==> config.mk <==
export PLATFORM = ihp-sg13g2
export DESIGN_NAME = dma_arbiter
export DESIGN_NICKNAME = d
export VERILOG_FILES = /design/src/rtl/dma_arbiter_pkg.sv /design/src/rtl/dma_arbiter_rr_pick.sv /design/src/rtl/dma_arbiter.sv
export SDC_FILE = /design/constraint.sdc
export NUM_CORES = 1
export LEC_CHECK = 0
export BUFFER_PORTS_ARGS = -buffer_cell sg13g2_buf_2
export CORE_MARGIN = 25
export CORE_UTILIZATION = 45
export CTS_BUF_LIST = sg13g2_buf_8
export CTS_CLUSTER_DIAMETER = 80
export DETAILED_ROUTE_END_ITERATION = 10
export PLACE_DENSITY = 0.77
export SLEW_MARGIN = 25
export SYNTH_ARGS = -nofsm -noshare
export SYNTH_HDL_FRONTEND = slang
export SYNTH_HIERARCHICAL = 1
export SYNTH_SLANG_ARGS = --single-unit
==> constraint.sdc <==
create_clock -name clk -period 1.6 [get_ports clk]
set_clock_uncertainty 0.1 [all_clocks]
set_input_delay 0.08 -clock clk [delete_from_list [all_inputs] [get_ports clk]]
set_output_delay 0.08 -clock clk [all_outputs]
set_load 0.1 [all_outputs]
==> src/rtl/dma_arbiter_pkg.sv <==
// Shared types and widths for the Unibus DMA arbiter: state encoding, bus widths
// and the latched transfer record.
package dma_arbiter_pkg;
    localparam int AW  = 18;
    localparam int DW  = 16;
    localparam int TCW = 7;
    localparam int BCW = 4;

    typedef enum logic [2:0] {
        IDLE, HOLD, ARB, MEMRD, ACK, MEMWR, NEXT, REL
    } state_t;

    typedef struct packed {
        logic [AW-1:0] addr;
        logic [DW-1:0] wdata;
    } xfer_t;
endpackage

==> src/rtl/dma_arbiter_rr_pick.sv <==
// Combinational round-robin picker: first asserted request strictly after 'last',
// wrapping modulo NREQ, so 'last' itself has the lowest priority.
module rr_pick #(
    parameter int NREQ = 4
) (
    input  logic [NREQ-1:0]         req,
    input  logic [$clog2(NREQ)-1:0] last,
    output logic                    valid,
    output logic [$clog2(NREQ)-1:0] gnt
);
    localparam int IW = $clog2(NREQ);

    logic [IW-1:0] idx;

    // Scan from the farthest offset to the nearest so the nearest hit wins.
    always_comb begin
        valid = |req;
        gnt   = '0;
        idx   = '0;
        for (int k = NREQ; k >= 1; k--) begin
            idx = IW'((int'(last) + k) % NREQ);
            if (req[idx]) gnt = idx;
        end
    end
endmodule

==> src/rtl/dma_arbiter.sv <==
// Shares the 18-bit Unibus memory port between NREQ DMA devices and the CPU.
// Round-robin grants, one speculative read (plus optional write) per grant.
module dma_arbiter import dma_arbiter_pkg::*; #(
    parameter int NREQ      = 4,
    parameter int MAX_BURST = 1,
    parameter int TIMEOUT   = 64
) (
    input  logic                     clk,
    input  logic                     reset_n,
    input  logic [NREQ-1:0]          dma_req,
    input  logic [NREQ-1:0][AW-1:0]  dma_addr,
    input  logic [NREQ-1:0][DW-1:0]  dma_data_out,
    input  logic [NREQ-1:0]          dma_rd,
    input  logic [NREQ-1:0]          dma_wr,
    output logic [NREQ-1:0]          dma_ack,
    output logic [DW-1:0]            dma_data_in,
    output logic [NREQ-1:0]          dma_nxm,
    output logic                     cpu_hold_req,
    input  logic                     cpu_hold_ack,
    output logic [AW-1:0]            mem_addr,
    output logic                     mem_rd,
    output logic                     mem_wr,
    output logic [DW-1:0]            mem_data_out,
    input  logic [DW-1:0]            mem_data_in,
    input  logic                     mem_done
);
    localparam int             IW   = $clog2(NREQ);
    localparam logic [TCW-1:0] TLIM = TCW'(TIMEOUT - 1);
    localparam logic [BCW-1:0] BMAX = BCW'(MAX_BURST);

    state_t          state, nstate;
    logic [IW-1:0]   gnt, rr_last, pick;
    logic            pick_vld;
    xfer_t           xfer;
    logic [DW-1:0]   rdata;
    logic            nxm;
    logic [BCW-1:0]  bcnt;
    logic [TCW-1:0]  tcnt;
    logic            tmo;

    // A read strobe alone means "read only", which is also the default, so it carries no information.
    logic rd_unused;
    assign rd_unused = |dma_rd;

    assign tmo = (tcnt >= TLIM);

    rr_pick #(.NREQ(NREQ)) u_pick (
        .req   (dma_req),
        .last  (rr_last),
        .valid (pick_vld),
        .gnt   (pick)
    );

    always_ff @(posedge clk or negedge reset_n) begin
        if (!reset_n) state <= IDLE;
        else          state <= nstate;
    end

    always_comb begin
        nstate = state;
        case (state)
            IDLE:    if (|dma_req) nstate = HOLD;
            HOLD:    if (cpu_hold_ack) nstate = ARB;
            ARB:     nstate = pick_vld ? MEMRD : REL;
            MEMRD:   if (mem_done || tmo) nstate = ACK;
            ACK:     nstate = (dma_wr[gnt] && !nxm) ? MEMWR : NEXT;
            MEMWR:   if (mem_done || tmo) nstate = NEXT;
            NEXT:    nstate = (bcnt < BMAX && |dma_req) ? ARB : REL;
            REL:     nstate = IDLE;
            default: nstate = IDLE;
        endcase
    end

    always_ff @(posedge clk or negedge reset_n) begin
        if (!reset_n) begin
            gnt     <= '0;
            rr_last <= IW'(NREQ - 1);
            xfer    <= '0;
            rdata   <= '0;
            nxm     <= 1'b0;
            bcnt    <= '0;
            tcnt    <= '0;
        end else begin
            case (state)
                ARB: if (pick_vld) begin
                    gnt     <= pick;
                    rr_last <= pick;
                    xfer    <= '{addr: dma_addr[pick], wdata: dma_data_out[pick]};
                    tcnt    <= '0;
                end
                MEMRD: begin
                    if (mem_done) begin
                        rdata <= mem_data_in;
                    end else if (tmo) begin
                        nxm   <= 1'b1;
                        rdata <= '0;
                    end
                    if (tcnt != '1) tcnt <= tcnt + TCW'(1);
                end
                ACK: begin
                    bcnt <= bcnt + BCW'(1);
                    tcnt <= '0;
                end
                MEMWR: if (tcnt != '1) tcnt <= tcnt + TCW'(1);
                NEXT: begin
                    nxm  <= 1'b0;
                    tcnt <= '0;
                end
                REL:     bcnt <= '0;
                default: ;
            endcase
        end
    end

    // Outputs depend on registered state only, so reset drops them immediately.
    always_comb begin
        dma_ack      = '0;
        dma_nxm      = '0;
        dma_data_in  = '0;
        cpu_hold_req = 1'b0;
        mem_rd       = 1'b0;
        mem_wr       = 1'b0;
        mem_addr     = '0;
        mem_data_out = '0;
        case (state)
            HOLD, ARB, NEXT: cpu_hold_req = 1'b1;
            MEMRD: begin
                cpu_hold_req = 1'b1;
                mem_rd       = 1'b1;
                mem_addr     = xfer.addr;
            end
            ACK: begin
                cpu_hold_req = 1'b1;
                dma_ack[gnt] = 1'b1;
                dma_nxm[gnt] = nxm;
                dma_data_in  = rdata;
            end
            MEMWR: begin
                cpu_hold_req = 1'b1;
                mem_wr       = 1'b1;
                mem_addr     = xfer.addr;
                mem_data_out = xfer.wdata;
            end
            default: ;
        endcase
    end
endmodule
# Word-level counts from Yosys, hierarchy flattened
# Cells that the tools add are included.
word_totals:
  in_bits: 168
  reg_bits: 69
  word_cells: 105
classes:
  n_mux: 45
  n_eq_ne: 16
  addsub: 6
  n_bitwise: 1
  magnitude_cmp: 9
  reduce_logical: 19
ops:
  columns: ["op", "n"]
  rows:
  - ["$mux W16", 5]
  - ["$bmux W18 S2", 1]
  - ["$mux W18", 2]
  - ["$bmux W16 S2", 1]
  - ["$pmux W3 S8", 1]
  - ["$pmux W7 S3", 1]
  - ["$lt A2 B3 Y1 const B", 6]
  - ["$mux W3", 6]
  - ["$mux W7", 2]
  - ["$ne A2 B2 Y1 const B", 7]
  - ["$eq A3 B3 Y1 const B", 4]
  - ["$mux W1", 11]
  - ["$bmux W1 S2", 5]
  - ["$mux W2", 5]
  - ["$mux W4", 2]
  - ["$pmux W4 S2", 1]
  - ["$add A7 B1 Y7 const B", 1]
  - ["$ge A7 B6 Y1 const B", 1]
  - ["$ne A7 B7 Y1 const B", 1]
  - ["$eq A3 B2 Y1 const B", 2]
  - ["$reduce_and A3 Y1", 2]
  - ["$reduce_bool A2 Y1", 3]
  - ["$reduce_or A6 Y1", 1]
  - ["$add A2 B1 Y2 const B", 2]
  - ["18 further kinds", 23]

# Logic depth before layout (Yosys ltp)
# Gate-level depths: netlist of the first run.
logic_depth:
  ltp_word: 9
  ltp_mapped: 9
  ltp_nobuf: 6

# Modules after synthesis
# Netlist of the first run, hierarchy kept.
by_module_without_submodules:
  columns: ["mod", "instances", "cells_each", "area_per_inst_um2"]
  rows:
  - ["dma_arbiter", 1, 387, 7721.3]
  - ["rr_pick", 1, 14, 136.0]

# Worst setup path before layout of the first run
# Ideal clock, no wire load.
synth_path:
  kind: "reg2out"
  startpoint: "reg state[1]"
  endpoint: "out dma_nxm[0]"
  required_ns: 1.420
  stages_incl_launch_ff: 5
  arrival_ns: 1.480
  path_buffers: 1
  path_slack_ns: -0.060
  cell_sequence: "dfrbpq_1 buf_2 inv_1 nand3_1 nor3_1"
synth_via:
  elab_chain_len: 2
synth_rtl:
  columns: ["item", "line_no", "rtl"]
  rows:
  - ["from (decl)", "dma_arbiter.sv:31", "state_t state, nstate;"]
  - ["from (signal assigned)", "dma_arbiter.sv:56", "else state <= nstate;"]
  - ["$eq A3 B3 Y1", "dma_arbiter.sv:125", "case (state)"]
  - ["$mux W4", "dma_arbiter.sv:125", null]
  - ["to (decl)", "dma_arbiter.sv:17", "output logic [NREQ-1:0] dma_nxm,"]
# Every way passes these cells.

# Final worst setup path of the first run
layout_path:
  startpoint: "reg state[0]"
  endpoint: "out dma_ack[3]"
layout_via:
  elab_chain_len: 2
layout_rtl:
  columns: ["item", "line_no", "rtl"]
  rows:
  - ["$eq A3 B3 Y1", "dma_arbiter.sv:125", null]
  - ["$mux W4", "dma_arbiter.sv:125", null]
  - ["to (decl)", "dma_arbiter.sv:15", "output logic [NREQ-1:0] dma_ack,"]
# Every way passes these cells.

==> summary.txt, run 1 <==
Syn Nets: 569
Syn-to-layout area delta: 44.0%
final wirelength: 22.7 mm
Fin. Hold Viols: 0
Max FO, Critical Path: 8
# port buffers: 224
ANT cells: 0
Startpoint Class: register
htree depth: 4
post-place setup slack: 0.0832 ns
Via density: 6.00
first-pass GRT wire length: 32.8 mm
number of clock sinks: 69
Starting Density: 46.5%
Post-Place Cells: 644
final std cells w/o fill: 695
Die ar.: 33200 um^2
ANT nets after route: 0
RSZ-0062 raised after global routing: yes
Vias: 4173
CTS clk-pin slew, worst paths: 0.03 ns
num ports: 229
min cycle time layout: 1.53 ns
Metal2 Usage GRT: 20.7%
DR WL/cell: 32.7 um
width of the die: 182 um
worst hold path class: in2reg
worst-case clock buffer depth: 2
CTS buffer count: 17
layout cell share with drive strength beyond 1: 39.0%
Register Area: 3380 um^2
Static Leak: 465 nW
Final Wtd Congestion: 0.626
slew margin rel.: 87.2%
Cell Pwr Density: 931 nW/um^2
Final Setup Violations: 0
status: complete, but fails checks
DRT iter0 DRCs: 234
GRT Total Usage: 9.02%
DRC viols: 0
core area: 16900 um^2
Worst-Margin Slew: 0.320 ns
max-slew violations: 0
max-cap viol count: 0
failing checks: fanout limit
sequential share of the synthesized area: 43.0%
Setup Crit Path Kind: reg2out
Tapcells: 0
critical path endpoint category: output pin
post-synthesis cell count: 401
period utilization: 95.4%
Worst EP required: 1.42 ns
vias in the first global route: 4418
Synth Flop Type: dfrbpq_1
number of synthesis warnings: 4
PnR worst setup slack: 0.0730 ns
router iterations before antenna repair: 4
global route hottest layer: Metal2
area of the multi-input gates: 3850 um^2
max-fanout violation count: 1
Fillers: 752
GR Metal3 Demand/Resource: 15.4%
Worst-Skew Late Latency: 0.22 ns
nets@finish: 854
Max Fclk: 655 MHz
Synth Cell Area: 7860 um^2
critical path arrival: 1.35 ns
Syn Area/Cell: 19.6 um^2
Overflow after GRT: 0
final HPWL from detailed placement: 18.9 mm
TritonCTS clock tree: done
row count: 34
grt Metal4 use: 0.523%
largest net degree at the start of global routing: 17
FF+latch count, synth: 69
initial antenna violation count: 0
synth unique cells: 36
Die Y: 182 um
maximum vdd ir drop: 11700 uV
root buffer cell: buf_8
-- cells by family (layout without fill, tap and decap cells) --
logic type                count (synthesis)  count (layout)  share of synthesized area, %
AOI/OAI and AO/OA                        71              71                          8.95
xor gates and xnor gates                  2               2                         0.369
buffers and inverters                    62             356                          7.94
DFF                                      69              69                          43.0
muxes                                    71              71                          25.3
and+or+nand+nor                         126             126                          14.4
-- timing repair --
item / 4_1_cts / 5_1_grt
hold buffers: 16 / 0
resized for setup: 0 / 15
setup buffers: 0 / 7
endpoints found under the setup margin: 0 / 25
hold endpoints to repair: 16 / 0
-- registers in the layout, summed over array words and instances (netlist names) --
register  count
xfer         34
gnt           2
bcnt          4
nxm           1
state         3
tcnt          7
rr_last       2
rdata        16
-- metal layers --
| metal | wire length, um | part of all wire [%] |
|---|---|---|
| Metal2 | 10800 | 48 |
| Metal3 | 11200 | 49 |
| Metal4 | 739 | 3.2 |
| Metal5 | 0 | 0 |
-- final timing paths --
path	cells after the start	slack, ns	endpoint	startpoint
worst max-delay path	6	0.07	dma_ack[3]	state[0]
worst min-delay path	4	0.04	state[2]	cpu_hold_ack
worst max register to register	8	0.09	xfer[7]	rr_last[1]
worst min register to register	2	0.20	rdata[9]	rdata[9]
max in group asynchronous	3	0.92	nxm	reset_n
min in group asynchronous	2	0.10	rdata[15]	reset_n
-- worst max-delay path: stages, from the launching register on --
cell and delay, ns:
dfrbpq_1 0.24, inv_2 0.11, nand2_2 0.10, nor2_2 0.15
nand2_1 0.16, nor2_1 0.14, buf_4 0.21
-- cells in the final DEF, fill, tap and decap left out, drive strengths merged --
cell type,instances
nor4,3
nor3,11
buf,300
and4,1
a22oi,23
nor2b,3
or4,1
dfrbpq,69
and2,55
or2,2
nand2b,4
a21oi,18
a221oi,1
nand4,1
a21o,3
xnor2,1
o21ai,26
mux2,36
mux4,35
nand2,19
xor2,1
nor2,20
inv,40
dlygate4sd3,16
nand3,6
-- area by class of cell --
cell class	instances	area share (%)
sequential	69	29.9
clock inverter	11	0.529
clock buffer	17	3.54
multi-input combinational	270	34.1
inverter	29	1.41
timing repair buffer	299	30.6
-- where the power goes --
part           internal, W  switching, W  total (W)
clock             0.000792      0.000488    0.00128
sequential         0.00344      0.000353    0.00379
combinational      0.00253       0.00293    0.00546
-- through the flow --
step / utilization [%] / setup TNS (ns) / hold WS (ns) / cell area [um^2] / power [W]
4_1_cts: 66.2 / 0 / 0.0269 / 11200 / 0.0104
6_report: 66.9 / 0 / 0.0401 / 11300 / 0.0105
3_3_place_gp: 61.9 / 0 / 0.172 / 10500 / 0.00900
3_5_place_dp: 61.9 / 0 / 0.176 / 10500 / 0.00914
2_1_floorplan: - / -0.216 / 0.0770 / 7860 / 0.00760
5_1_grt: 66.9 / -0.0825 / 0.0581 / 11300 / 0.0110
-- synthesized netlist by cell type (8+ instances only) --
master	count	area share (%)
dfrbpq_1	69	43
and2_1	54	6.2
mux2_1	36	8.3
mux4_1	35	17
inv_1	28	1.9
o21ai_1	26	3.0
a22oi_1	23	3.2
a21oi_1	18	2.1
nand2_1	17	1.6
nor2_1	17	1.6
buf_2	11	1.3
nor3_1	10	1.2
buf_1	8	0.74
buf_8	8	2.4
Note: power is estimated with default switching activity, not from simulation.
==> run 2: changes to the inputs <==
Clock period 1.6 ns to 1.7 ns, I/O delays scaled along.
==> summary.txt, run 2 (synthesis results as in run 1) <==
ANT nets after route: 0 (unchanged)
layout cell share with drive strength beyond 1: 38.6% (was 39.0%)
post-place setup slack: 0.165 ns (was 0.0832 ns)
max FFs per register: 34 (unchanged)
commonest non-fill, non-tap cells in the layout: 220 x buf_2, 69 x dfrbpq_1, 53 x and2_1 (was 205 x buf_2, 68 x dfrbpq_1, 54 x and2_1)
htree depth: 4 (unchanged)
Tapcells: 0 (unchanged)
R2R setup slack: 0.11 ns (was 0.09 ns)
first-pass GRT wire length: 32.1 mm (was 32.8 mm)
Final Wtd Congestion: 0.625 (was 0.626)
Largest regs: xfer x34, rdata x16, tcnt x7 (unchanged)
Worst EP required: 1.71 ns (was 1.42 ns)
period utilization: 93.5%
worst-case clock buffer depth: 2 (unchanged)
slew margin rel.: 87.5% (was 87.2%)
final HPWL from detailed placement: 18.5 mm (was 18.9 mm)
Starting Density: 46.5% (unchanged)
critical path arrival: 1.59 ns (was 1.35 ns)
worst hold path class: in2reg (unchanged)
maximum vdd ir drop: 6550 uV (was 11700 uV)
Max FO, Critical Path: 8 (unchanged)
Hold EP: state[2] (unchanged)
root buffer cell: buf_8 (unchanged)
Final Setup Violations: 0 (unchanged)
DRC viols: 0 (unchanged)
hold path startpoint: cpu_hold_ack (unchanged)
reg2reg start: rr_last[1] (unchanged)
RR Endpoint: xfer[27] (was xfer[7])
Fin. Hold Viols: 0 (unchanged)
Largest Register: xfer (unchanged)
width of the die: 182 um (unchanged)
commonest non-fill, non-tap cell in the layout: buf_2 (unchanged)
number of clock sinks: 69 (unchanged)
Die ar.: 33200 um^2 (unchanged)
Max Fclk: 629 MHz
Worst Reg-to-Reg Cells: 8 (unchanged)
Overflow after GRT: 0 (unchanged)
Critical Path Most Common Cell: mux2_1
DRT iter0 DRCs: 245 (was 234)
Vias: 4060 (was 4173)
Startpoint Class: register (unchanged)
Crit-path slowest cell: mux4_1 (was dfrbpq_1)
critical path endpoint category: register (was output pin)
Worst-Skew Late Latency: 0.23 ns (was 0.22 ns)
CTS buffer count: 17 (unchanged)
num ports: 229 (unchanged)
status: complete, but fails checks (unchanged)
Cell Pwr Density: 866 nW/um^2 (was 931 nW/um^2)
Post-Place Cells: 647 (was 644)
hold-critical path depth: 4 (unchanged)
Setup TNS: 0 ns (unchanged)
CTS clk-pin slew, worst paths: 0.03 ns (about the same)
Final Core Density: 63.3% (was 66.9%)
TritonCTS clock tree: done (unchanged)
final std cells w/o fill: 692 (was 695)
Syn-to-layout area delta: 36.3% (was 44.0%)
DR WL/cell: 31.9 um (was 32.7 um)
Metal2 WL: 10.2 mm (was 10.8 mm)
Setup Crit Path Kind: reg2reg (was reg2out)
final hold slack: 0.0307 ns (was 0.0401 ns)
initial antenna violation count: 0 (unchanged)
GRT Total Usage: 8.74% (was 9.02%)
final wirelength: 22.0 mm (was 22.7 mm)
vias in the first global route: 4408 (was 4418)
min cycle time layout: 1.59 ns
Via density: 5.87 (was 6.00)
Static Leak: 476 nW (was 465 nW)
nets@finish: 851 (was 854)
router iterations before antenna repair: 4 (unchanged)
PnR worst setup slack: 0.111 ns (was 0.0730 ns)
max-fanout violation count: 1 (unchanged)
Worst-Margin Slew: 0.313 ns (was 0.320 ns)
ANT cells: 0 (unchanged)
failing checks: fanout limit (unchanged)
CP max stage delay: 0.28 ns (was 0.24 ns)
max-slew violations: 0 (unchanged)
Die Y: 182 um (unchanged)
Metal3 WL: 11.3 mm (was 11.2 mm)
worst path cell trace: inv_1 -> mux2_1 -> a22oi_1 -> o21ai_1 -> buf_8 -> buf_2 -> mux4_1 -> mux2_1 (was inv_2 -> nand2_2 -> nor2_2 -> nand2_1 -> nor2_1 -> buf_4)
WL Metal4: 435 um (was 739 um)
largest net degree at the start of global routing: 17 (unchanged)
Post-CTS Setup Bufs: 0 (unchanged)
row count: 34 (unchanged)
# port buffers: 224 (unchanged)
core area: 16900 um^2 (unchanged)
max-cap viol count: 0 (unchanged)
==> run 2: cell types whose count changed in the layout (fill, tap and decap cells not counted) <==
cell and delta:
buf_8 -6, and2_1 -1, buf_4 +1, dfrbpq_2 -1
and2_2 +1, dfrbpq_1 +1, buf_2 +15, buf_16 -14
dlygate4sd3_1 +1
==> run 2: cell type report <==
class | instances | area (um^2)
Inverter | 29 | 160
Timing Repair Buffer | 296 | 2850
Sequential cell | 69 | 3380
Fill cell | 822 | 6200
Clock buffer | 17 | 401
Clock inverter | 11 | 59.9
Multi-Input combinational cell | 270 | 3860
==> run 2: metrics by stage <==
stage	total power, W	instance area, um^2
after CTS	0.00925	10600
final	0.00928	10700
after detailed placement	0.00800	9880
after global routing	0.00972	10700
after global placement	0.00789	9880
after floorplan	0.00715	7860
==> run 2: how the worst max path moves through the flow <==
stage	start	end	slack, ns	cells after the start
after floorplan	state[1]	dma_nxm[0]	0.04	4
after global placement	rr_last[1]	xfer[27]	0.20	8
after detailed placement	rr_last[1]	xfer[30]	0.16	8
after CTS	state[2]	dma_data_in[7]	0.02	6
after global routing	state[1]	mem_addr[4]	-0.02	5
final	rr_last[1]	xfer[27]	0.11	8
==> run 2: worst max-delay path: cells and delay by family, from the launching register on <==
| kind | cells | cell delay [ns] |
|---|---|---|
| flip-flops | 1 | 0.18 |
| buffers and inverters | 3 | 0.44 |
| multiplexers | 3 | 0.57 |
| AO/OA/AOI/OAI | 2 | 0.17 |
==> run 2: power by group <==
group | total (W) | internal (W) | switching [W]
clock | 0.00120 | 0.000745 | 0.000451
sequential | 0.00355 | 0.00323 | 0.000315
combinational | 0.00453 | 0.00187 | 0.00267
total | 0.00928 | 0.00584 | 0.00343
==> run 2: timing repair <==
item                                    4_1_cts  5_1_grt
hold endpoints to repair                     20        0
endpoints found under the setup margin        0       35
resized for setup                             0       18
hold buffers                                 17        0
==> run 2: per-layer routing <==
metal / share of wire, % / global-route usage, % / vias up
Metal5: 0.30 / 0.0949 / -
Metal4: 2.0 / 0.0670 / 2
Metal3: 51 / 15.7 / 81
Metal2: 46 / 19.4 / 1880
Metal1: - / - / 2097
==> run 3: changes to the inputs <==
Settings changed: GPL_TIMING_DRIVEN from default to 0, SETUP_SLACK_MARGIN from default to 0.15.
==> summary.txt, run 3 (synthesis results as in run 1) <==
status: complete, but fails checks (unchanged)
failing checks: fanout limit (unchanged)
core area: 16900 um^2 (unchanged)
Final Wtd Congestion: 0.619 (was 0.625)
Max Fclk: 628 MHz (was 629 MHz)
Largest Register: xfer (unchanged)
worst-case clock buffer depth: 2 (unchanged)
Fin. Hold Viols: 0 (unchanged)
Vias: 4367 (was 4060)
commonest non-fill, non-tap cells in the layout: 189 x buf_2, 69 x buf_8, 67 x dfrbpq_1 (was 220 x buf_2, 69 x dfrbpq_1, 53 x and2_1)
Critical Path Most Common Cell: buf_1 (was mux2_1)
max FFs per register: 34 (unchanged)
max-slew violations: 0 (unchanged)
Starting Density: 46.5% (unchanged)
Largest regs: xfer x34, rdata x16, tcnt x7 (unchanged)
Worst EP required: 1.68 ns (was 1.71 ns)
Fillers: 674 (was 822)
Worst-Margin Slew: 0.259 ns (was 0.313 ns)
Worst Reg-to-Reg Cells: 13 (was 8)
reg2reg start: state[2] (was rr_last[1])
vias in the first global route: 4609 (was 4408)
root buffer cell: buf_8 (unchanged)
Syn-to-layout area delta: 52.1% (was 36.3%)
final HPWL from detailed placement: 19.0 mm (was 18.5 mm)
Final Setup Violations: 0 (unchanged)
critical path endpoint category: register (unchanged)
CTS buffer count: 17 (unchanged)
# port buffers: 224 (unchanged)
row count: 34 (unchanged)
num ports: 229 (unchanged)
Crit-path slowest cell: dfrbpq_2 (was mux4_1)
maximum vdd ir drop: 15500 uV (was 6550 uV)
number of clock sinks: 69 (unchanged)
Crit path max-delay family: buffers and inverters (was multiplexers)
Die ar.: 33200 um^2 (unchanged)
Die Y: 182 um (unchanged)
ANT cells: 0 (unchanged)
final hold slack: 0.0705 ns (was 0.0307 ns)
area of the multi-input gates: 3870 um^2 (was 3860 um^2)
width of the die: 182 um (unchanged)
PnR worst setup slack: 0.108 ns (was 0.111 ns)
Metal2 WL: 12.4 mm (was 10.2 mm)
hold path startpoint: cpu_hold_ack (unchanged)
ANT nets after route: 0 (unchanged)
Register Area: 3380 um^2 (about the same)
commonest non-fill, non-tap cell in the layout: buf_2 (unchanged)
R2R setup slack: 0.11 ns (about the same)
Startpoint Class: register (unchanged)
initial antenna violation count: 0 (unchanged)
Cell Pwr Density: 876 nW/um^2 (was 866 nW/um^2)
TritonCTS clock tree: done (unchanged)
CP max stage delay: 0.20 ns (was 0.28 ns)
router iterations before antenna repair: 4 (unchanged)
RR Endpoint: state[2] (was xfer[27])
Overflow after GRT: 0 (unchanged)
Worst-Skew Late Latency: 0.22 ns (was 0.23 ns)
nets@finish: 881 (was 851)
Setup Crit Path Kind: reg2reg (unchanged)
largest net degree at the start of global routing: 17 (unchanged)
Metal3 WL: 12.0 mm (was 11.3 mm)
final wirelength: 25.2 mm (was 22.0 mm)
RSZ-0062 raised after global routing: yes
first-pass GRT wire length: 35.1 mm (was 32.1 mm)
slew margin rel.: 89.7% (was 87.5%)
Hold EP: state[2] (unchanged)
DR WL/cell: 34.9 um (was 31.9 um)
worst path cell trace: buf_8 -> buf_16 -> xor2_1 -> buf_1 -> buf_1 -> buf_1 -> buf_1 -> buf_1 -> buf_2 -> nand3_1 -> o21ai_1 -> buf_2 -> a22oi_1 (was inv_1 -> mux2_1 -> a22oi_1 -> o21ai_1 -> buf_8 -> buf_2 -> mux4_1 -> mux2_1)
max-cap viol count: 0 (unchanged)
Crit path buffers/inverters: 9 (was 3)
critical path arrival: 1.58 ns (was 1.59 ns)
Static Leak: 450 nW (was 476 nW)
layout cell share with drive strength beyond 1: 42.8% (was 38.6%)
period utilization: 93.7% (was 93.5%)
GRT Total Usage: 9.67% (was 8.74%)
hold-critical path depth: 4 (unchanged)
htree depth: 4 (unchanged)
CTS clk-pin slew, worst paths: 0.03 ns (about the same)
min cycle time layout: 1.59 ns (about the same)
Via density: 6.05 (was 5.87)
DRT iter0 DRCs: 277 (was 245)
DRC viols: 0 (unchanged)
max-fanout violation count: 1 (unchanged)
Tapcells: 0 (unchanged)
Setup TNS: 0 ns (unchanged)
worst hold path class: in2reg (unchanged)
Max FO, Critical Path: 7 (was 8)
WL Metal4: 795 um (was 435 um)
post-place setup slack: -0.433 ns (was 0.165 ns)
## run 3: cell types whose count changed in the layout (fill, tap and decap cells not counted), sizes merged
cell,before,now
buf,296,327
dlygate4sd3,17,16
## run 3: cell type report
class / instances / share of cell area [%]
Buffer: 33 / 4.40
Inverter: 29 / 1.38
Clock buffer: 17 / 3.35
Multi-Input combinational cell: 270 / 32.4
Sequential cell: 69 / 28.3
Timing Repair Buffer: 293 / 29.7
Clock inverter: 11 / 0.501
## run 3: metrics by stage
| step | instances | instance area (um^2) | util, % | total power, W |
|---|---|---|---|---|
| after floorplan | 401 | 7860 | - | 0.00715 |
| after global placement | 625 | 9890 | 58.5 | 0.00800 |
| after detailed placement | 660 | 10100 | 60.0 | 0.00823 |
| after CTS | 716 | 11500 | 68.3 | 0.0100 |
| after global routing | 722 | 12000 | 70.7 | 0.0109 |
| final | 722 | 12000 | 70.7 | 0.0105 |
## run 3: repair_timing
action / 4_1_cts / 5_1_grt
setup buffers: 12 / 6
pin swaps: 8 / 4
cloned: 0 / 0
gates resized for setup: 97 / 49
endpoints found under the setup margin: 93 / 83
hold buffers: 16 / 0
hold endpoints to repair: 16 / 0
## run 3: worst max path at each step
| stage | start | endpoint | depth (start not counted) |
|---|---|---|---|
| after floorplan | state[1] | dma_nxm[0] | 4 |
| after global placement | rr_last[1] | xfer[22] | 8 |
| after detailed placement | rr_last[1] | xfer[13] | 10 |
| after CTS | state[2] | state[0] | 13 |
| after global routing | state[2] | state[2] | 13 |
| final | state[2] | state[2] | 13 |
## run 3: report_power, final
group	total (W)	internal [W]	switching [W]
Combinational	0.00573	0.00273	0.00300
Clock	0.00121	0.000746	0.000469
Sequential	0.00353	0.00324	0.000290
Total	0.0105	0.00672	0.00375
## run 3: layer usage
layer | vias up | share of wire (%) | track usage [%]
Metal5 | - | 0.091 | 0
Metal2 | 2070 | 49 | 22.5
Metal4 | 2 | 3.2 | 0.241
Metal1 | 2162 | - | -
Metal3 | 133 | 48 | 16.6
## run 3: worst reg2reg max path, stage delays in order (launching register included)
cell and delay, ns:
dfrbpq_2 0.20, buf_8 0.08, buf_16 0.07, xor2_1 0.13
buf_1 0.09, buf_1 0.06, buf_1 0.06, buf_1 0.07
buf_1 0.06, buf_2 0.08, nand3_1 0.11, o21ai_1 0.16
buf_2 0.12, a22oi_1 0.08
